**config.mk**
```make
export PLATFORM = ihp-sg13g2
export DESIGN_NAME = even_parity_frame_rx
export DESIGN_NICKNAME = d
export VERILOG_FILES = /design/src/rtl/even_parity_frame_rx.sv
export SDC_FILE = /design/constraint.sdc
export NUM_CORES = 1
export LEC_CHECK = 0
export ABC_CLOCK_PERIOD_IN_PS = 1100
export BUFFER_PORTS_ARGS = -buffer_cell sg13g2_buf_2
export CAP_MARGIN = 25
export CORE_MARGIN = 20
export CORE_UTILIZATION = 55
export CTS_CLUSTER_DIAMETER = 30
export CTS_CLUSTER_SIZE = 7
export DETAILED_ROUTE_END_ITERATION = 10
export GPL_ROUTABILITY_DRIVEN = 1
export PLACE_DENSITY = 0.8
export SKIP_CTS_REPAIR_TIMING = 1
export SYNTH_ARGS = -nofsm -noshare
export SYNTH_HDL_FRONTEND = slang
export SYNTH_SLANG_ARGS = --single-unit
```
**constraint.sdc**
```tcl
create_clock -name clk -period 1.1 [get_ports clk]
set_input_delay 0.055 -clock clk [delete_from_list [all_inputs] [get_ports clk]]
set_output_delay 0.055 -clock clk [all_outputs]
set_load 0.01 [all_outputs]
```
**src/rtl/even_parity_frame_rx.sv**
```systemverilog
// -----------------------------------------------------------------------------
// even_parity_frame_rx
//
// Serial frame receiver feeding the even-parity checker stage. A bit-strobed
// stream of {start(0), DATA_W data bits LSB first, even-parity bit, stop(1)}
// is reassembled. The received word is then presented downstream on a
// valid/ready handshake, together with parity and framing error flags.
//
// Handshake: frame_valid rises the cycle after the stop bit is sampled. While
// frame_valid=1, data_out/parity_out/parity_err/frame_err/err_count hold
// steady. The frame is consumed on the rising clk edge where frame_valid and
// frame_ready are both 1. frame_valid never drops without that edge.
//
// Ports:
//   clk          in   rising-edge clock
//   rst          in   synchronous active-high reset
//   serial_in    in   serial bit value, sampled only when serial_valid=1
//   serial_valid in   bit strobe, one bit consumed per strobed clk edge
//   data_out     out  [DATA_W-1:0] received data word
//   parity_out   out  received parity bit
//   parity_err   out  ^{parity_out, data_out}; 1 = even-parity violation
//   frame_err    out  stop bit was sampled as 0
//   frame_valid  out  frame available downstream
//   frame_ready  in   downstream accepts the frame
//   err_count    out  [7:0] saturating count of frames with parity_err=1
//
// Build option:
//   PARITY_ERR_CNT_EN  defined   -> err_count counts bad-parity frames and
//                                   saturates at 255.
//                      undefined -> err_count is tied to 0 and no counter
//                                   logic is built.
//   The port list is the same in both builds.
// -----------------------------------------------------------------------------
module even_parity_frame_rx #(
    parameter int DATA_W = 8
) (
    input  logic              clk,
    input  logic              rst,
    input  logic              serial_in,
    input  logic              serial_valid,
    output logic [DATA_W-1:0] data_out,
    output logic              parity_out,
    output logic              parity_err,
    output logic              frame_err,
    output logic              frame_valid,
    input  logic              frame_ready,
    output logic [7:0]        err_count
);

    localparam int CNT_W = (DATA_W > 1) ? $clog2(DATA_W) : 1;
    localparam logic [CNT_W-1:0] LAST_BIT = CNT_W'(DATA_W - 1);

    typedef enum logic [2:0] {
        IDLE   = 3'd0,
        DATA   = 3'd1,
        PARITY = 3'd2,
        STOP   = 3'd3,
        HOLD   = 3'd4
    } state_t;

    state_t            state;
    state_t            state_next;
    logic [CNT_W-1:0]  bit_cnt;
    logic [DATA_W-1:0] shift_reg;
    logic              par_bit;

    // Datapath enables decoded by the FSM.
    logic              start_en;
    logic              shift_en;
    logic              par_en;
    logic              stop_en;

    // -------------------------------------------------------------------------
    // FSM: state register
    // -------------------------------------------------------------------------
    always_ff @(posedge clk) begin
        if (rst) begin
            state <= IDLE;
        end else begin
            state <= state_next;
        end
    end

    // -------------------------------------------------------------------------
    // FSM: next state and datapath enables
    // -------------------------------------------------------------------------
    always_comb begin
        state_next = state;
        start_en   = 1'b0;
        shift_en   = 1'b0;
        par_en     = 1'b0;
        stop_en    = 1'b0;

        case (state)
            IDLE: begin
                // A strobed 1 is line idle; only a strobed 0 starts a frame.
                if (serial_valid && !serial_in) begin
                    start_en   = 1'b1;
                    state_next = DATA;
                end
            end

            DATA: begin
                if (serial_valid) begin
                    shift_en = 1'b1;
                    if (bit_cnt == LAST_BIT) begin
                        state_next = PARITY;
                    end
                end
            end

            PARITY: begin
                if (serial_valid) begin
                    par_en     = 1'b1;
                    state_next = STOP;
                end
            end

            STOP: begin
                if (serial_valid) begin
                    stop_en    = 1'b1;
                    state_next = HOLD;
                end
            end

            HOLD: begin
                // Strobes are ignored here, including one that arrives in the
                // handshake cycle. The line must be re-armed from IDLE.
                if (frame_ready) begin
                    state_next = IDLE;
                end
            end

            default: begin
                state_next = IDLE;
            end
        endcase
    end

    // HOLD is the only state that presents a frame. Decoding it from the
    // registered state keeps frame_valid a clean register output.
    assign frame_valid = (state == HOLD);

    // -------------------------------------------------------------------------
    // Datapath: bit counter, shift register, captured parity, output registers
    // -------------------------------------------------------------------------
    always_ff @(posedge clk) begin
        if (rst) begin
            bit_cnt    <= '0;
            shift_reg  <= '0;
            par_bit    <= 1'b0;
            data_out   <= '0;
            parity_out <= 1'b0;
            frame_err  <= 1'b0;
        end else begin
            if (start_en) begin
                bit_cnt <= '0;
            end

            if (shift_en) begin
                // LSB first: bit k of the frame lands at index k.
                shift_reg[bit_cnt] <= serial_in;
                bit_cnt            <= bit_cnt + CNT_W'(1);
            end

            if (par_en) begin
                par_bit <= serial_in;
            end

            // The output registers load only on the stop strobe. They stay
            // frozen through HOLD and until the next frame completes.
            if (stop_en) begin
                data_out   <= shift_reg;
                parity_out <= par_bit;
                frame_err  <= ~serial_in;
            end
        end
    end

    // Derived from the registered outputs only, so it is exactly what the
    // downstream checker computes on {parity_out, data_out}.
    assign parity_err = ^{parity_out, data_out};

    // -------------------------------------------------------------------------
    // Bad-parity frame counter
    // -------------------------------------------------------------------------
`ifdef PARITY_ERR_CNT_EN
    // Parity of the frame being latched on this edge. It is looked at only
    // when stop_en=1, which is the edge that enters HOLD.
    logic frame_bad;
    assign frame_bad = ^{par_bit, shift_reg};

    always_ff @(posedge clk) begin
        if (rst) begin
            err_count <= 8'h00;
        end else if (stop_en && frame_bad && (err_count != 8'hFF)) begin
            err_count <= err_count + 8'h01;
        end
    end
`else
    assign err_count = 8'h00;
`endif

endmodule

```
After elaboration in Yosys (flattened, before gate mapping)
Index checks and enable logic that the tools add are counted.
{"block": "totals", "out_inout_bits": 20, "ff_bits": 25, "word_cells": 47, "in_bits": 5}
{"block": "classes", "order_cmp": 2, "reduce_logical": 7, "n_addsub": 1, "eq_ne": 11, "bitwise": 1, "muxes": 18}
{"op": "two-way mux 3 bit", "n": 8}
{"op": "one-hot mux 3 bit (5 select lines)", "n": 1}
{"op": "inequality test 2 bit (second input constant)", "n": 5}
{"op": "parity 9 bit", "n": 1}
{"op": "bitwise mux 8 bit", "n": 1}
{"op": "two-way mux 1 bit", "n": 7}
{"op": "== test 3 x 2 -> 1 bit (second input constant)", "n": 2}
{"op": "== test 3 bit (second input constant)", "n": 2}
{"op": "AND reduction 6 bit", "n": 1}
{"op": "< comparator 3 x 4 -> 1 bit (second input constant)", "n": 1}
{"op": "adder 3 x 1 -> 3 bit (second input constant)", "n": 1}
{"op": "demux 1 bit (select 3 bit)", "n": 1}
{"op": "== test 3 x 1 -> 1 bit (second input constant)", "n": 1}
{"op": "greater-or-equal comparator 3 x 1 -> 1 bit (second input constant)", "n": 1}
{"op": "logical NOT 3 bit", "n": 1}
{"op": "logical AND 1 bit", "n": 2}
{"op": "inequality test 2 x 1 -> 1 bit (second input constant)", "n": 1}
{"op": "nonzero test 2 bit", "n": 1}
{"op": "logical NOT 1 bit", "n": 1}
{"op": "inverter 1 bit", "n": 1}

Depth between registers and ports, before layout
Gate-level depths: netlist of run 1.
{"block": "depth", "depth_word": 6, "depth_mapped": 5, "mapped_depth_nobuf": 4}

Least setup slack after synthesis of run 1
Ideal clock, no wire load.
{"block": "synth_path", "path_type": "register to register", "start": "register state[0]", "end": "register shift_reg[5]", "synth_period_minus_slack_ps": 920, "setup_ps": 122, "stages_incl_launch_ff": 6, "arrival_time_ps": 798, "n_path_buf": 1, "path_slack_ps": 180, "required_time_ps": 978, "cell_sequence": "dfrbpq_1 -> nand3b_1 -> buf_4 -> nor4_2 -> mux2_1 -> nor2b_1"}
{"block": "synth_between", "elab_chain_cells": 2}
{"element": "start: declaration", "line": "61", "rtl": "state_t state;"}
{"element": "start signal: assignment", "line": "80", "rtl": "state <= state_next;"}
{"element": "== test 3 x 1 -> 1 bit", "line": "94", "rtl": "case (state)"}
{"element": "two-way mux 1 bit", "line": "94"}
{"element": "end signal: indexed assignment", "line": "162", "rtl": "shift_reg[bit_cnt] <= serial_in;"}
{"element": "end: declaration", "line": "64", "rtl": "logic [DATA_W-1:0] shift_reg;"}
Every way passes these cells.
A chain may end at the register's enable or synchronous reset.

Worst setup path in the final report of run 1
{"block": "layout_path", "start": "register state[0]", "end": "register bit_cnt[2]"}
{"block": "layout_between", "elab_chain_cells": 3, "word_cells_on_any_way": 6, "classes_between": "eq/ne: 1; mux: 3; reduce/logical: 2"}
{"element": "== test 3 x 1 -> 1 bit or logical NOT 3 bit (tied branches)", "line": "94"}
{"element": "two-way mux 1 bit", "line": "94"}
{"element": "two-way mux 3 bit or nonzero test 2 bit (tied branches)"}
{"element": "end signal: assignment", "line": "163", "rtl": "bit_cnt <= bit_cnt + CNT_W'(1);"}
{"element": "end: declaration", "line": "63", "rtl": "logic [CNT_W-1:0] bit_cnt;"}
Parallel ways exist; a longest one is shown, timed or not.

==> results of run 1 <==
[worst max-delay path by stage]
stage | endpoint | cells past startpoint | start
final | bit_cnt[2]$_SDFFE_PP0P_ | 5 | state[0]$_SDFFE_PP0P_
after detailed placement | bit_cnt[2]$_SDFFE_PP0P_ | 5 | state[0]$_SDFFE_PP0P_
after global placement | shift_reg[6]$_SDFFE_PP0P_ | 5 | state[1]$_SDFFE_PP0P_
after global routing | parity_err | 5 | data_out[4]$_SDFFE_PP0P_
after floorplan | shift_reg[5]$_SDFFE_PP0P_ | 5 | state[0]$_SDFFE_PP0P_
after CTS | bit_cnt[2]$_SDFFE_PP0P_ | 5 | state[0]$_SDFFE_PP0P_
[cell families (layout without fill, tap and decap cells)]
group / count (synthesis) / count (layout) / share of synthesized area
and+or+nand+nor: 66 / 66 / 0.254
DFF: 25 / 25 / 0.497
AOI/OAI and AO/OA: 21 / 21 / 0.0795
buffers and inverters: 19 / 42 / 0.0728
xor gates and xnor gates: 8 / 8 / 0.0471
muxes: 6 / 6 / 0.0442
other: 2 / 33 / 0.00589
[metal layers]
| metal | global-route usage | vias to the layer above |
|---|---|---|
| Metal1 | - | 574 |
| Metal3 | 0.0748 | 28 |
| Metal2 | 0.144 | 458 |
| Metal4 | 0 | 0 |
| Metal5 | 0 | - |
[where the power goes]
group	internal [uW]	switching, uW	total (uW)
logic	19.8	48.7	68.4
clock network	99.8	195	295
registers	1220	3.58	1230
total	1340	248	1590
[layout make-up]
type,count,area (um2),area share
Clock inverter,3,16.3,0.00570
Timing Repair Buffer,30,261,0.0913
Inverter,4,21.8,0.00760
Multi-Input combinational cell,101,1050,0.366
Sequential cell,25,1230,0.430
Tie cell,33,240,0.0837
Clock buffer,5,45.4,0.0158
[Yosys cell counts]
| cell type | count | area share |
|---|---|---|
| sg13g2_a21oi_1 | 19 | 0.070 |
| sg13g2_a221oi_1 | 1 | 0.0059 |
| sg13g2_and2_1 | 1 | 0.0037 |
| sg13g2_buf_1 | 10 | 0.029 |
| sg13g2_buf_2 | 1 | 0.0037 |
| sg13g2_buf_4 | 2 | 0.012 |
| sg13g2_buf_8 | 2 | 0.019 |
| sg13g2_dfrbpq_1 | 25 | 0.50 |
| sg13g2_inv_1 | 4 | 0.0088 |
| sg13g2_mux2_1 | 6 | 0.044 |
| sg13g2_nand2_1 | 26 | 0.077 |
| sg13g2_nand2b_1 | 9 | 0.033 |
| sg13g2_nand3_1 | 1 | 0.0037 |
| sg13g2_nand3b_1 | 1 | 0.0052 |
| sg13g2_nand4_1 | 1 | 0.0044 |
| sg13g2_nor2_1 | 3 | 0.0088 |
| sg13g2_nor2_2 | 1 | 0.0044 |
| sg13g2_nor2b_1 | 7 | 0.026 |
| sg13g2_nor3_1 | 4 | 0.015 |
| sg13g2_nor3_2 | 1 | 0.0066 |
| sg13g2_nor4_1 | 4 | 0.018 |
| sg13g2_nor4_2 | 4 | 0.035 |
| sg13g2_o21ai_1 | 1 | 0.0037 |
| sg13g2_or2_1 | 1 | 0.0037 |
| sg13g2_or2_2 | 1 | 0.0044 |
| sg13g2_or3_2 | 1 | 0.0059 |
| sg13g2_tiehi | 1 | 0.0029 |
| sg13g2_tielo | 1 | 0.0029 |
| sg13g2_xnor2_1 | 6 | 0.035 |
| sg13g2_xor2_1 | 2 | 0.012 |
[cell usage in the layout (no fill, tap or decap), drive strengths merged, types with 2 or more instances in the layout]
master	count
mux2	6
buf	34
a21oi	19
dfrbpq	25
inv	7
tielo	8
tiehi	25
nor3	5
nor4	8
nor2b	7
nand2b	9
or2	2
xor2	2
xnor2	6
nand2	26
nor2	4
[stage by stage]
stage	area [um2]	TNS, ns	utilization	cells	hold WS [ns]
after global placement	2760	0	0.643	189	0.222
after global routing	2860	-0.0231	0.668	201	0.0303
after CTS	2820	0	0.657	197	-0.00539
after detailed placement	2760	0	0.643	189	0.226
after floorplan	2690	0	-	178	0.180
final	2860	0	0.668	201	0.0392
[worst max-delay path, cell delays in order, from the launching register on]
cell and delay (ns):
sg13g2_dfrbpq_1 0.23, sg13g2_buf_1 0.14, sg13g2_nand2b_1 0.10, sg13g2_nand4_1 0.16
sg13g2_a221oi_1 0.22, sg13g2_nor2_1 0.07
==> results by stage, run 1 <==
Floorplanning:
- The die is roughly 110 um tall.
- For this design the top-level I/O count stands at 25.
- The site row count is 17.
- The area of the die is approximately 11,000 um2.
- Across the placement rows, the number of tap cells is 0.
- The core area is approximately 4300 um2.
- For this configuration, the core starts out at a cell density of 0.575.
- The width of the die is between 100 and 150 um.

Detailed routing:
- The routed wire length per instance is roughly 20 um.
- The via density per instance is ~5.3.
- The final routed wirelength across all metal layers is roughly 4000 um.
- The highest metal layer with signal wires is Metal4.
- After the first detailed-routing iteration, the DRC count stood at 64.
- The Metal4 wirelength from detailed routing is 119 um.
- The wire length on Metal2 is roughly 2300 um.
- After detailed routing, the number of remaining DRC violations is 0.
- The iteration count of the initial detailed-routing pass is 4.
- The number of vias in the routed layout is 1,060.
- In this run the remaining antenna-violating nets after routing total 0.
- The Metal3 wire length is about 1600 um.

Yosys:
- After synthesis the netlist holds a flip-flop and latch count of 25.
- For this run, the register share of the synthesized area comes to 0.497.
- Synthesis instantiated 30 different standard cells from the library.
- The average cell area after synthesis is around 17 um2.
- The mapped cell area is 2470 um2.
- The number of warnings printed during yosys synthesis is 1.
- The post-synthesis instance total is roughly 150.

Worst hold path:
- The source of the worst hold timing path is frame_ready.
- The worst hold path belongs to the class input port to flop.
- The worst hold endpoint is state[2]$_SDFFE_PP0P_.
- The worst hold path was traced through 3 stages.

Global route:
- Entering global routing, the biggest net connects 9 pins.
- Summed over all layers, the global routing overflow is 0.
- The first global-routing pass estimated around 6400 um of wire.
- The number of global-route vias before repair came to 1,048.
- The initial antenna violation count is 0.
- For this run, the total global-route usage over all layers was measured as 0.0523.

Cells and area:
- The synthesis-to-layout area growth is 16.1%.
- The number of diodes is 0.
- The final layout contains approximately 200 nets.
- The total of fill cells in the finished design is between 200 and 250.
- Of the cells placed in the final design, the portion with a size suffix greater than 1 is 0.179.

Worst setup path:
- Data on the critical path is required at its endpoint by ~1.2 ns.
- Setup slack on the worst reg-to-reg path comes out at 0.07 ns.
- The capturing point of the worst reg2reg path is bit_cnt[2]$_SDFFE_PP0P_.
- The startpoint identified for the worst register-to-register timing path is state[0]$_SDFFE_PP0P_.
- The launching element type of the critical path is a flop.
- The worst setup path is captured at a flop.
- At the worst endpoint, the arrival time is 1.12 ns.
- The largest driver fanout on the critical path is 6.
- By startpoint and endpoint, the worst setup path is classified as flop to flop.
- Measured in cells, the most critical reg-to-reg path has a length of 5.

STA:
- Setup repair after global routing could not meet its margin everywhere.
- The timing-limited maximum frequency is approximately 970 MHz.
- The slew at the pin with the worst max-slew slack is between 0.2 and 0.3 ns.
- The max-fanout violation count is 0.
- The max-slew violation count is 0.
- The share of the cycle needed by the critical path after routing is 0.933.
- The final number of setup-violating endpoints is 0.
- The number of hold-slack violations in the final timing report was 0.
- Across the routed clock network, the largest skew measured is ~0.004 ns.
- The headroom to the max-slew limit is 0.886.
- The smallest setup slack after layout is 0.0742 ns.
- Counting I/O delays and the setup requirement, the final critical path takes between 1 and 1.5 ns.

Clock network:
- The maximum clock path buffer count is 2.
- In this run the clock root is driven by a sg13g2_buf_2.
- The number of clock buffers inserted by TritonCTS is 5.
- After clock tree synthesis, the clock-pin slew on the worst setup and hold paths is about 0.080 ns.
- The H-tree was split into 2 levels.
- The clock net sink count is 25.
- For the worst-skew pair, the clock arrives at the later sink with an insertion delay of roughly 0.21 ns.
- TritonCTS built the clock tree.

Outcome:
- The flow ran to the end, and the final reports show no timing, DRC or antenna violations.

Placement:
- The count of input and output buffers is 16.
- The worst slack at placement is about 0.049 ns.
- At the end of routability-driven placement, the weighted congestion stood at ~0.5.
- The HPWL reported at the end of detailed placement is about 3100 um.

Pwr:
- For this design the static power due to leakage is ~0.10 uW.
- The power density over the cells is 555 nW/um2.
- The overall power is 1590 uW.
- The maximum vdd drop is 3.29 mV.

Run:
- The reported max-cap violation count is 0.
(Power assumes the default switching activity.)
==> run 2: changes to the inputs <==
- CORE_UTILIZATION: 55 -> 56
- PLACE_DENSITY: 0.8 -> 0.81
- REMOVE_ABC_BUFFERS: default -> 1
==> run 2 against run 1 <==
Net effect:
- clock-buffer cell count did not move
- sequential cell count unchanged
- via count up 0.85%
- clock power is essentially flat
- critical endpoint is now shift_reg[3]$_SDFFE_PP0P_
- final cell count decreased by 1.5%
- combinational power down 4.7%
- global-route usage barely moved
- routed wire length down 3.7%
- setup slack improved by 0.023 ns
- highest routed layer unchanged
==> results by stage, run 2 (same netlist as run 1, synthesis figures left out) <==
Outcome:
- The flow ran to the end, and the final reports show no timing, DRC or antenna violations.

Placement:
- The count of placed standard cells including taps is 188.
- The worst slack at placement is around 0.059 ns.
- The HPWL after detailed placement is between 3000 and 4000 um.
- At the end of routability-driven placement, the weighted congestion stood at between 0.5 and 0.6.
- The count of input and output buffers is 16.

STA:
- The final clock skew is between 0.01 and 0.015 ns.
- Setup repair after global routing could not meet its margin everywhere.
- The max-fanout violation count is 0.
- The smallest setup slack after layout is 0.0969 ns.
- The routed design could run at a clock period as short as between 1 and 1.5 ns.
- The max-slew violation count is 0.
- The worst hold slack across all endpoints is around 0.02 ns.
- In the finished design, the share of the clock period the worst path needs comes to 0.912.
- The slew at the pin with the worst max-slew slack is around 0.27 ns.
- The timing-limited maximum frequency is approximately 1000 MHz.
- The number of hold-slack violations in the final timing report is 0.
- Setup violations remaining at the end of the flow were counted as 0.
- The headroom to the max-slew limit is 0.891.

Global route:
- The first global-routing pass estimated ~6300 um of wire.
- The number of global-route vias before repair is roughly 1.1k.
- In the global route stage, Metal4 resource usage came out at 0.
- For this run, the total global-route usage over all layers was measured as 0.0521.
- In the global route stage, Metal2 resource usage came out at 0.134.
- The initial antenna violation count was 0.
- After global routing the overflow that remains totals 0.
- Metal2 is the most crowded layer.
- The largest net degree at the start of global routing is 9.
- The Metal3 layer usage reported by global route is 0.0813.

Worst setup path:
- The depth of the worst register-to-register path is 4.
- The worst path arrival time is around 1.1 ns.
- The signal on the critical path passes through nand2b_1 -> nor4_1 -> nand2b_1 -> a21oi_1.
- The endpoint identified for the worst register-to-register timing path is shift_reg[3]$_SDFFE_PP0P_.
- The worst register-to-register path begins at state[2]$_SDFFE_PP0P_.
- The maximum cell stage delay along the critical path is ~0.26 ns.
- Of all nets on the critical path, the largest fanout is 7.
- The setup check on the worst reg-to-reg path leaves a slack of approximately 0.097 ns.
- The launching element type of the critical path is a flop.
- The slowest stage cell on the critical path is sg13g2_nor4_1.
- The category of the critical setup timing path is flop to flop.
- The cell occurring most often along the worst timing path is sg13g2_nand2b_1.
- The kind of end point of the critical path is a flop.
- Data on the critical path is required at its endpoint by about 1.2 ns.

Clock network:
- The maximum clock path buffer count is 2.
- Clock tree synthesis inserted a total of 5 buffers.
- TritonCTS built the clock tree.
- The later pin in the worst-skew pair is clocked with a latency of 0.21 ns.
- Clock-pin slew was measured on the worst setup and hold paths at 0.08 ns.
- Clock tree synthesis found a total of 25 sinks.
- The clock tree root buffer cell is sg13g2_buf_2.
- The H-tree level count is 2.

Detailed routing:
- Dividing the detail-routed wire length by the instance count gives just under 20 um.
- The number of antenna-violating nets in the routed design is 0.
- The first TritonRoute pass finished after 4 iterations.
- The final routed wirelength across all metal layers is 3840 um.
- The number of vias in the routed layout is between 1k and 1.5k.
- The first routing iteration left 45 violations.
- The via density per instance is about 5.4.
- After detailed routing, the number of remaining DRC violations is 0.

Cells and area:
- 0 antenna diodes ended up in the layout.
- The top cell types in the final layout, fill and taps aside, are 26 x sg13g2_nand2_1, 25 x sg13g2_tiehi, 25 x sg13g2_buf_2, 21 x sg13g2_dfrbpq_1, 19 x sg13g2_a21oi_1.
- The number of cells in the finished layout apart from fillers is 198.
- For this run, the post-layout net count is a little over 200.
- The fraction of layout instances using a drive strength above 1 is 0.187.
- The synthesis-to-layout area growth is 14.9%.
- The most common library cell in the layout ignoring fill and taps is sg13g2_nand2_1.
- The share of the core filled with cells is 0.713.

Floorplanning:
- The initial utilization of the core area, before any placement, comes to 0.620.
- The die is about 110 um tall.
- The number of primary I/O pins is 25.
- The die covers ~11,000 um2.
- The site row count is 16.
- The core region is roughly 4000 um2.
- The die is about 110 um wide.
- The flow inserted 0 tap cells.

Worst hold path:
- The cell depth of the worst min-delay path is 2.
- The worst hold path terminates at state[1]$_SDFFE_PP0P_.
- The worst hold path begins at rst.
- The type of the worst min-delay path is input port to flop.

Pwr:
- The power density over the cells is approximately 560 nW/um2.
- In this run the static leakage power is a little over 0.08 uW.
- The worst-case IR drop observed on VDD is between 4 and 5 mV.

Run:
- The reported max-cap violation count is 0.
-- run 2: cell type report --
class | instances | area [um2]
flip-flops and latches | 25 | 1230
fillers | 187 | 1140
multi-input cells | 101 | 1050
tie cells | 33 | 240
repair buffers | 27 | 232
clock buffers | 5 | 45.4
inverters | 4 | 21.8
clock inverters | 3 | 16.3
-- run 2: worst max-delay path by stage --
stage               cells after the start  slack, ns                        end                     start
detailed placement                      5       0.06    bit_cnt[2]$_SDFFE_PP0P_     state[0]$_SDFFE_PP0P_
floorplan                               4       0.04  shift_reg[2]$_SDFFE_PP0P_     state[0]$_SDFFE_PP0P_
finish                                  4        0.1  shift_reg[3]$_SDFFE_PP0P_     state[2]$_SDFFE_PP0P_
CTS                                     5       0.04    bit_cnt[2]$_SDFFE_PP0P_     state[0]$_SDFFE_PP0P_
global route                            5      -0.03                 parity_err  data_out[3]$_SDFFE_PP0P_
global placement                        5       0.09    bit_cnt[2]$_SDFFE_PP0P_     state[0]$_SDFFE_PP0P_
-- run 2: routing by layer --
| metal | vias up | wire length (um) |
|---|---|---|
| Metal3 | 40 | 1690 |
| Metal1 | 568 | - |
| Metal4 | 0 | 204 |
| Metal2 | 461 | 1950 |
| Metal5 | - | 0 |
-- run 2: report_power, final --
group	internal, uW	switching, uW
sequential	1220	3.58
combinational	17.1	48.1
clock	99.8	194
total	1340	246
-- run 2: metrics by stage --
| stage | power, uW | TNS, ns | cell area [um2] |
|---|---|---|---|
| after floorplan | 1290 | 0 | 2530 |
| after global placement | 1310 | 0 | 2750 |
| after detailed placement | 1310 | 0 | 2750 |
| after CTS | 1590 | 0 | 2810 |
| after global routing | 1630 | -0.0337 | 2830 |
| final | 1580 | 0 | 2830 |
-- run 2: worst max-delay path, delay by kind of cell (launching register included) --
| family | cells | cell delay, ns |
|---|---|---|
| compound gates | 1 | 0.06 |
| flops | 1 | 0.25 |
| simple gates | 3 | 0.60 |
==> run 3: changes to the inputs <==
- PLACE_DENSITY: 0.81 -> 0.8
==> run 3 against run 2 <==
Net effect:
- clock skew hardly changed
- fmax is 1.3% lower
- sequential power hardly changed
- register-to-register slack hardly changed
- final cell count is 0.51% higher
- die area stayed put
- power is 0.19% lower
- routed wire length is 3.8% higher
- combinational power is 5.2% higher
- critical path depth is 1 higher
- worst hold slack better by 0.029 ns
- sequential share of layout area is 0.59 points lower
- largest cell class unchanged
==> results by stage, run 3 (same netlist as run 1, synthesis figures left out) <==
Outcome:
- The run finished with clean final reports.

Floorplanning:
- The region available for standard cell placement spans between 3000 and 4000 um2.
- The site row count is 16.
- 25 I/O pins were placed.
- The initial utilization of the core area, before any placement, comes to 0.620.
- The floorplan die height is about 110 um.
- The die covers between 10,000 and 15,000 um2.
- The tap cell count is 0.
- The width of the die is ~110 um.

STA:
- For the pin with the worst max-slew slack, the measured transition is between 0.2 and 0.3 ns.
- The total negative setup slack is 0 ns.
- The max-fanout violation count came to 0.
- The headroom to the max-slew limit is 0.886.
- The clock period minus worst slack is 1.02 ns.
- The max-slew violation count is 0.
- Setup violations remaining at the end of the flow were counted as 0.
- The number of hold-slack violations in the final timing report is 0.
- Setup repair after global routing could not meet its margin everywhere.
- The clock arrives with between 0.01 and 0.015 ns of skew.
- Static timing analysis puts the maximum clock frequency at about 1000 MHz.
- Dividing the final minimum period by the clock period gives 0.924.

Worst setup path:
- Measured in cells, the most critical reg-to-reg path has a length of 4.
- The cell occurring most often along the worst timing path is sg13g2_xnor2_1.
- In this design, the stage delay of the slowest critical-path cell is roughly 0.22 ns.
- The kind of cell with the highest combined delay along the critical path is XOR/XNOR gates.
- Across all register-to-register paths, the minimum setup slack is about 0.10 ns.
- The category of the critical setup timing path is flop to output pin.
- The kind of end point of the critical path is an output pin.
- The worst register-to-register path begins at bit_cnt[2]$_SDFFE_PP0P_.
- The endpoint identified for the worst register-to-register timing path is shift_reg[7]$_SDFFE_PP0P_.
- The largest driver fanout on the critical path is 3.
- STA classifies the critical path startpoint as a flop.
- The largest individual stage delay along the critical path comes from the cell sg13g2_dfrbpq_2.
- The number of buffers and inverters on the critical path is 1.
- The beginning of the critical path is data_out[6]$_SDFFE_PP0P_.
- The worst path arrival time is between 0.9 and 1 ns.
- The critical path goes through xnor2_1 -> xnor2_1 -> xnor2_1 -> xnor2_1 -> buf_2.
- For the worst setup path, the data required time is approximately 1.0 ns.

Cells and area:
- The layout has 198 filler cells.
- In the final layout, the share of cells above drive strength 1 is 0.196.
- 0 antenna diodes ended up in the layout.
- In the final design database the tool counted roughly 200 nets.
- The most common library cell in the layout ignoring fill and taps is sg13g2_nand2_1.
- In the layout the commonest cells are 26 x sg13g2_nand2_1, 25 x sg13g2_tiehi, 23 x sg13g2_buf_2, 20 x sg13g2_dfrbpq_1, 19 x sg13g2_a21oi_1.
- Once layout is complete, the cells apart from fillers number ~200.
- The synthesis-to-layout area growth is 16.7%.

Placement:
- Routability-driven placement finished with a final weighted congestion of a little over 0.5.
- The HPWL reported at the end of detailed placement is approximately 3200 um.
- In this run, placement finished with an instance count of 190.
- The count of input and output buffers is 16.

Clock network:
- After clock tree synthesis, the clock-pin slew on the worst setup and hold paths is approximately 0.080 ns.
- The number of clock buffers inserted by TritonCTS is 5.
- The clock tree root buffer cell is sg13g2_buf_2.
- TritonCTS built the clock tree.
- CTS built an H-tree with a depth of 2.
- At the later pin of the worst-skew pair, clock insertion delay measures ~0.20 ns.
- Counting every sink on the clock net gives 25.
- No sink is reached through more buffers than the 2 on the longest clock path.

Pwr:
- The switching share of total power is 0.152.
- Of the total power, registers draw 0.775.
- For this design the static power due to leakage is approximately 0.077 uW.
- The share of total power dissipated in the clock network is 0.181.
- The power density over the cells is about 550 nW/um2.
- The maximum vdd drop is about 1.8 mV.
- The share of total power dissipated in combinational logic is 0.043.
- Internal power comes to approximately 1300 uW.
- In this run the power spent charging and discharging nets is around 240 uW.

Run:
- Across the run, the number of max-cap violations was 0.

Global route:
- The first global-routing pass estimated approximately 6600 um of wire.
- The total congestion overflow after global routing is 0.
- The number of global-route vias before repair is 1,072.
- Entering global routing, the biggest net connects 9 pins.
- The initial antenna violation count is 0.
- For this run, the total global-route usage over all layers was measured as 0.0538.

Detailed routing:
- The iteration-0 DRC count of the detailed router is 74.
- The first detailed-routing pass ran for 4 iterations.
- In this run the remaining antenna-violating nets after routing total 0.
- The number of vias in the routed layout is 1,028.
- The routed wire length per instance is between 20 and 25 um.
- Wires add up to 3990 um.
- After detailed routing, the number of vias per cell comes to about 5.2.
- The final routed DRC violation total is 0.

Worst hold path:
- The source of the worst hold timing path is serial_in.
- In this run the worst hold path is classified as input port to flop.
- For hold timing, the worst endpoint is shift_reg[3]$_SDFFE_PP0P_.
- Counting instances, the worst hold path has a depth of 3.
==> run 3: cell types whose count changed in the layout (fill, tap and decap cells not counted) <==
cell	before	now
sg13g2_dfrbpq_1	21	20
sg13g2_buf_1	7	8
sg13g2_dlygate4sd3_1	0	1
sg13g2_nor4_1	4	2
sg13g2_buf_2	25	23
sg13g2_dfrbpq_2	4	5
sg13g2_buf_4	0	1
sg13g2_nor4_2	4	6
==> run 3: power groups by stage <==
stage | registers (uW) | clock network, uW | logic, uW
5_1_grt | 1220 | 337 | 77.2
2_1_floorplan | 1250 | 0 | 32.9
3_5_place_dp | 1250 | 0 | 60.8
3_3_place_gp | 1250 | 0 | 59.1
4_1_cts | 1220 | 304 | 60.9
6_report | 1230 | 287 | 68.6
==> run 3: layout make-up <==
| cell class | count | area (um2) | area share |
|---|---|---|---|
| Clock buffer | 5 | 45.4 | 0.0158 |
| Clock inverter | 3 | 16.3 | 0.00567 |
| Inverter | 4 | 21.8 | 0.00757 |
| Multi-Input combinational cell | 101 | 1070 | 0.371 |
| Sequential cell | 25 | 1230 | 0.429 |
| Tie cell | 33 | 240 | 0.0832 |
| Timing Repair Buffer | 28 | 252 | 0.0876 |
==> run 3: worst min-delay path, stage by stage <==
cell and delay (ns):
sg13g2_buf_2 0.08, sg13g2_nand2_1 0.04, sg13g2_a21oi_1 0.05
==> run 3: stage by stage <==
stage,util,setup slack [ns],total power [uW],hold WS [ns],area (um2)
final,0.724,0.0836,1580,0.0485,2880
after floorplan,-,0.0389,1290,0.108,2530
after global placement,0.696,0.144,1310,0.215,2770
after detailed placement,0.696,0.0933,1310,0.214,2770
after CTS,0.712,0.0360,1590,-0.0114,2830
after global routing,0.724,-0.0496,1630,0.0332,2880
==> run 3: worst max-delay path by stage <==
| stage | endpoint | slack, ns | cells after the start |
|---|---|---|---|
| global placement | shift_reg[0]$_SDFFE_PP0P_ | 0.14 | 5 |
| floorplan | shift_reg[2]$_SDFFE_PP0P_ | 0.04 | 4 |
| CTS | parity_err | 0.04 | 5 |
| detailed placement | shift_reg[0]$_SDFFE_PP0P_ | 0.09 | 5 |
| global route | parity_err | -0.05 | 5 |
| finish | parity_err | 0.08 | 5 |
==> run 3: metal layers <==
metal   share of wire  track usage  routed length (um)  vias to the layer above
Metal3           0.42       0.0829                1690                       22
Metal1              -            -                   -                      571
Metal4          0.030            0                 118                        0
Metal2           0.55        0.139                2180                      435
Metal5              0            0                   0                        -
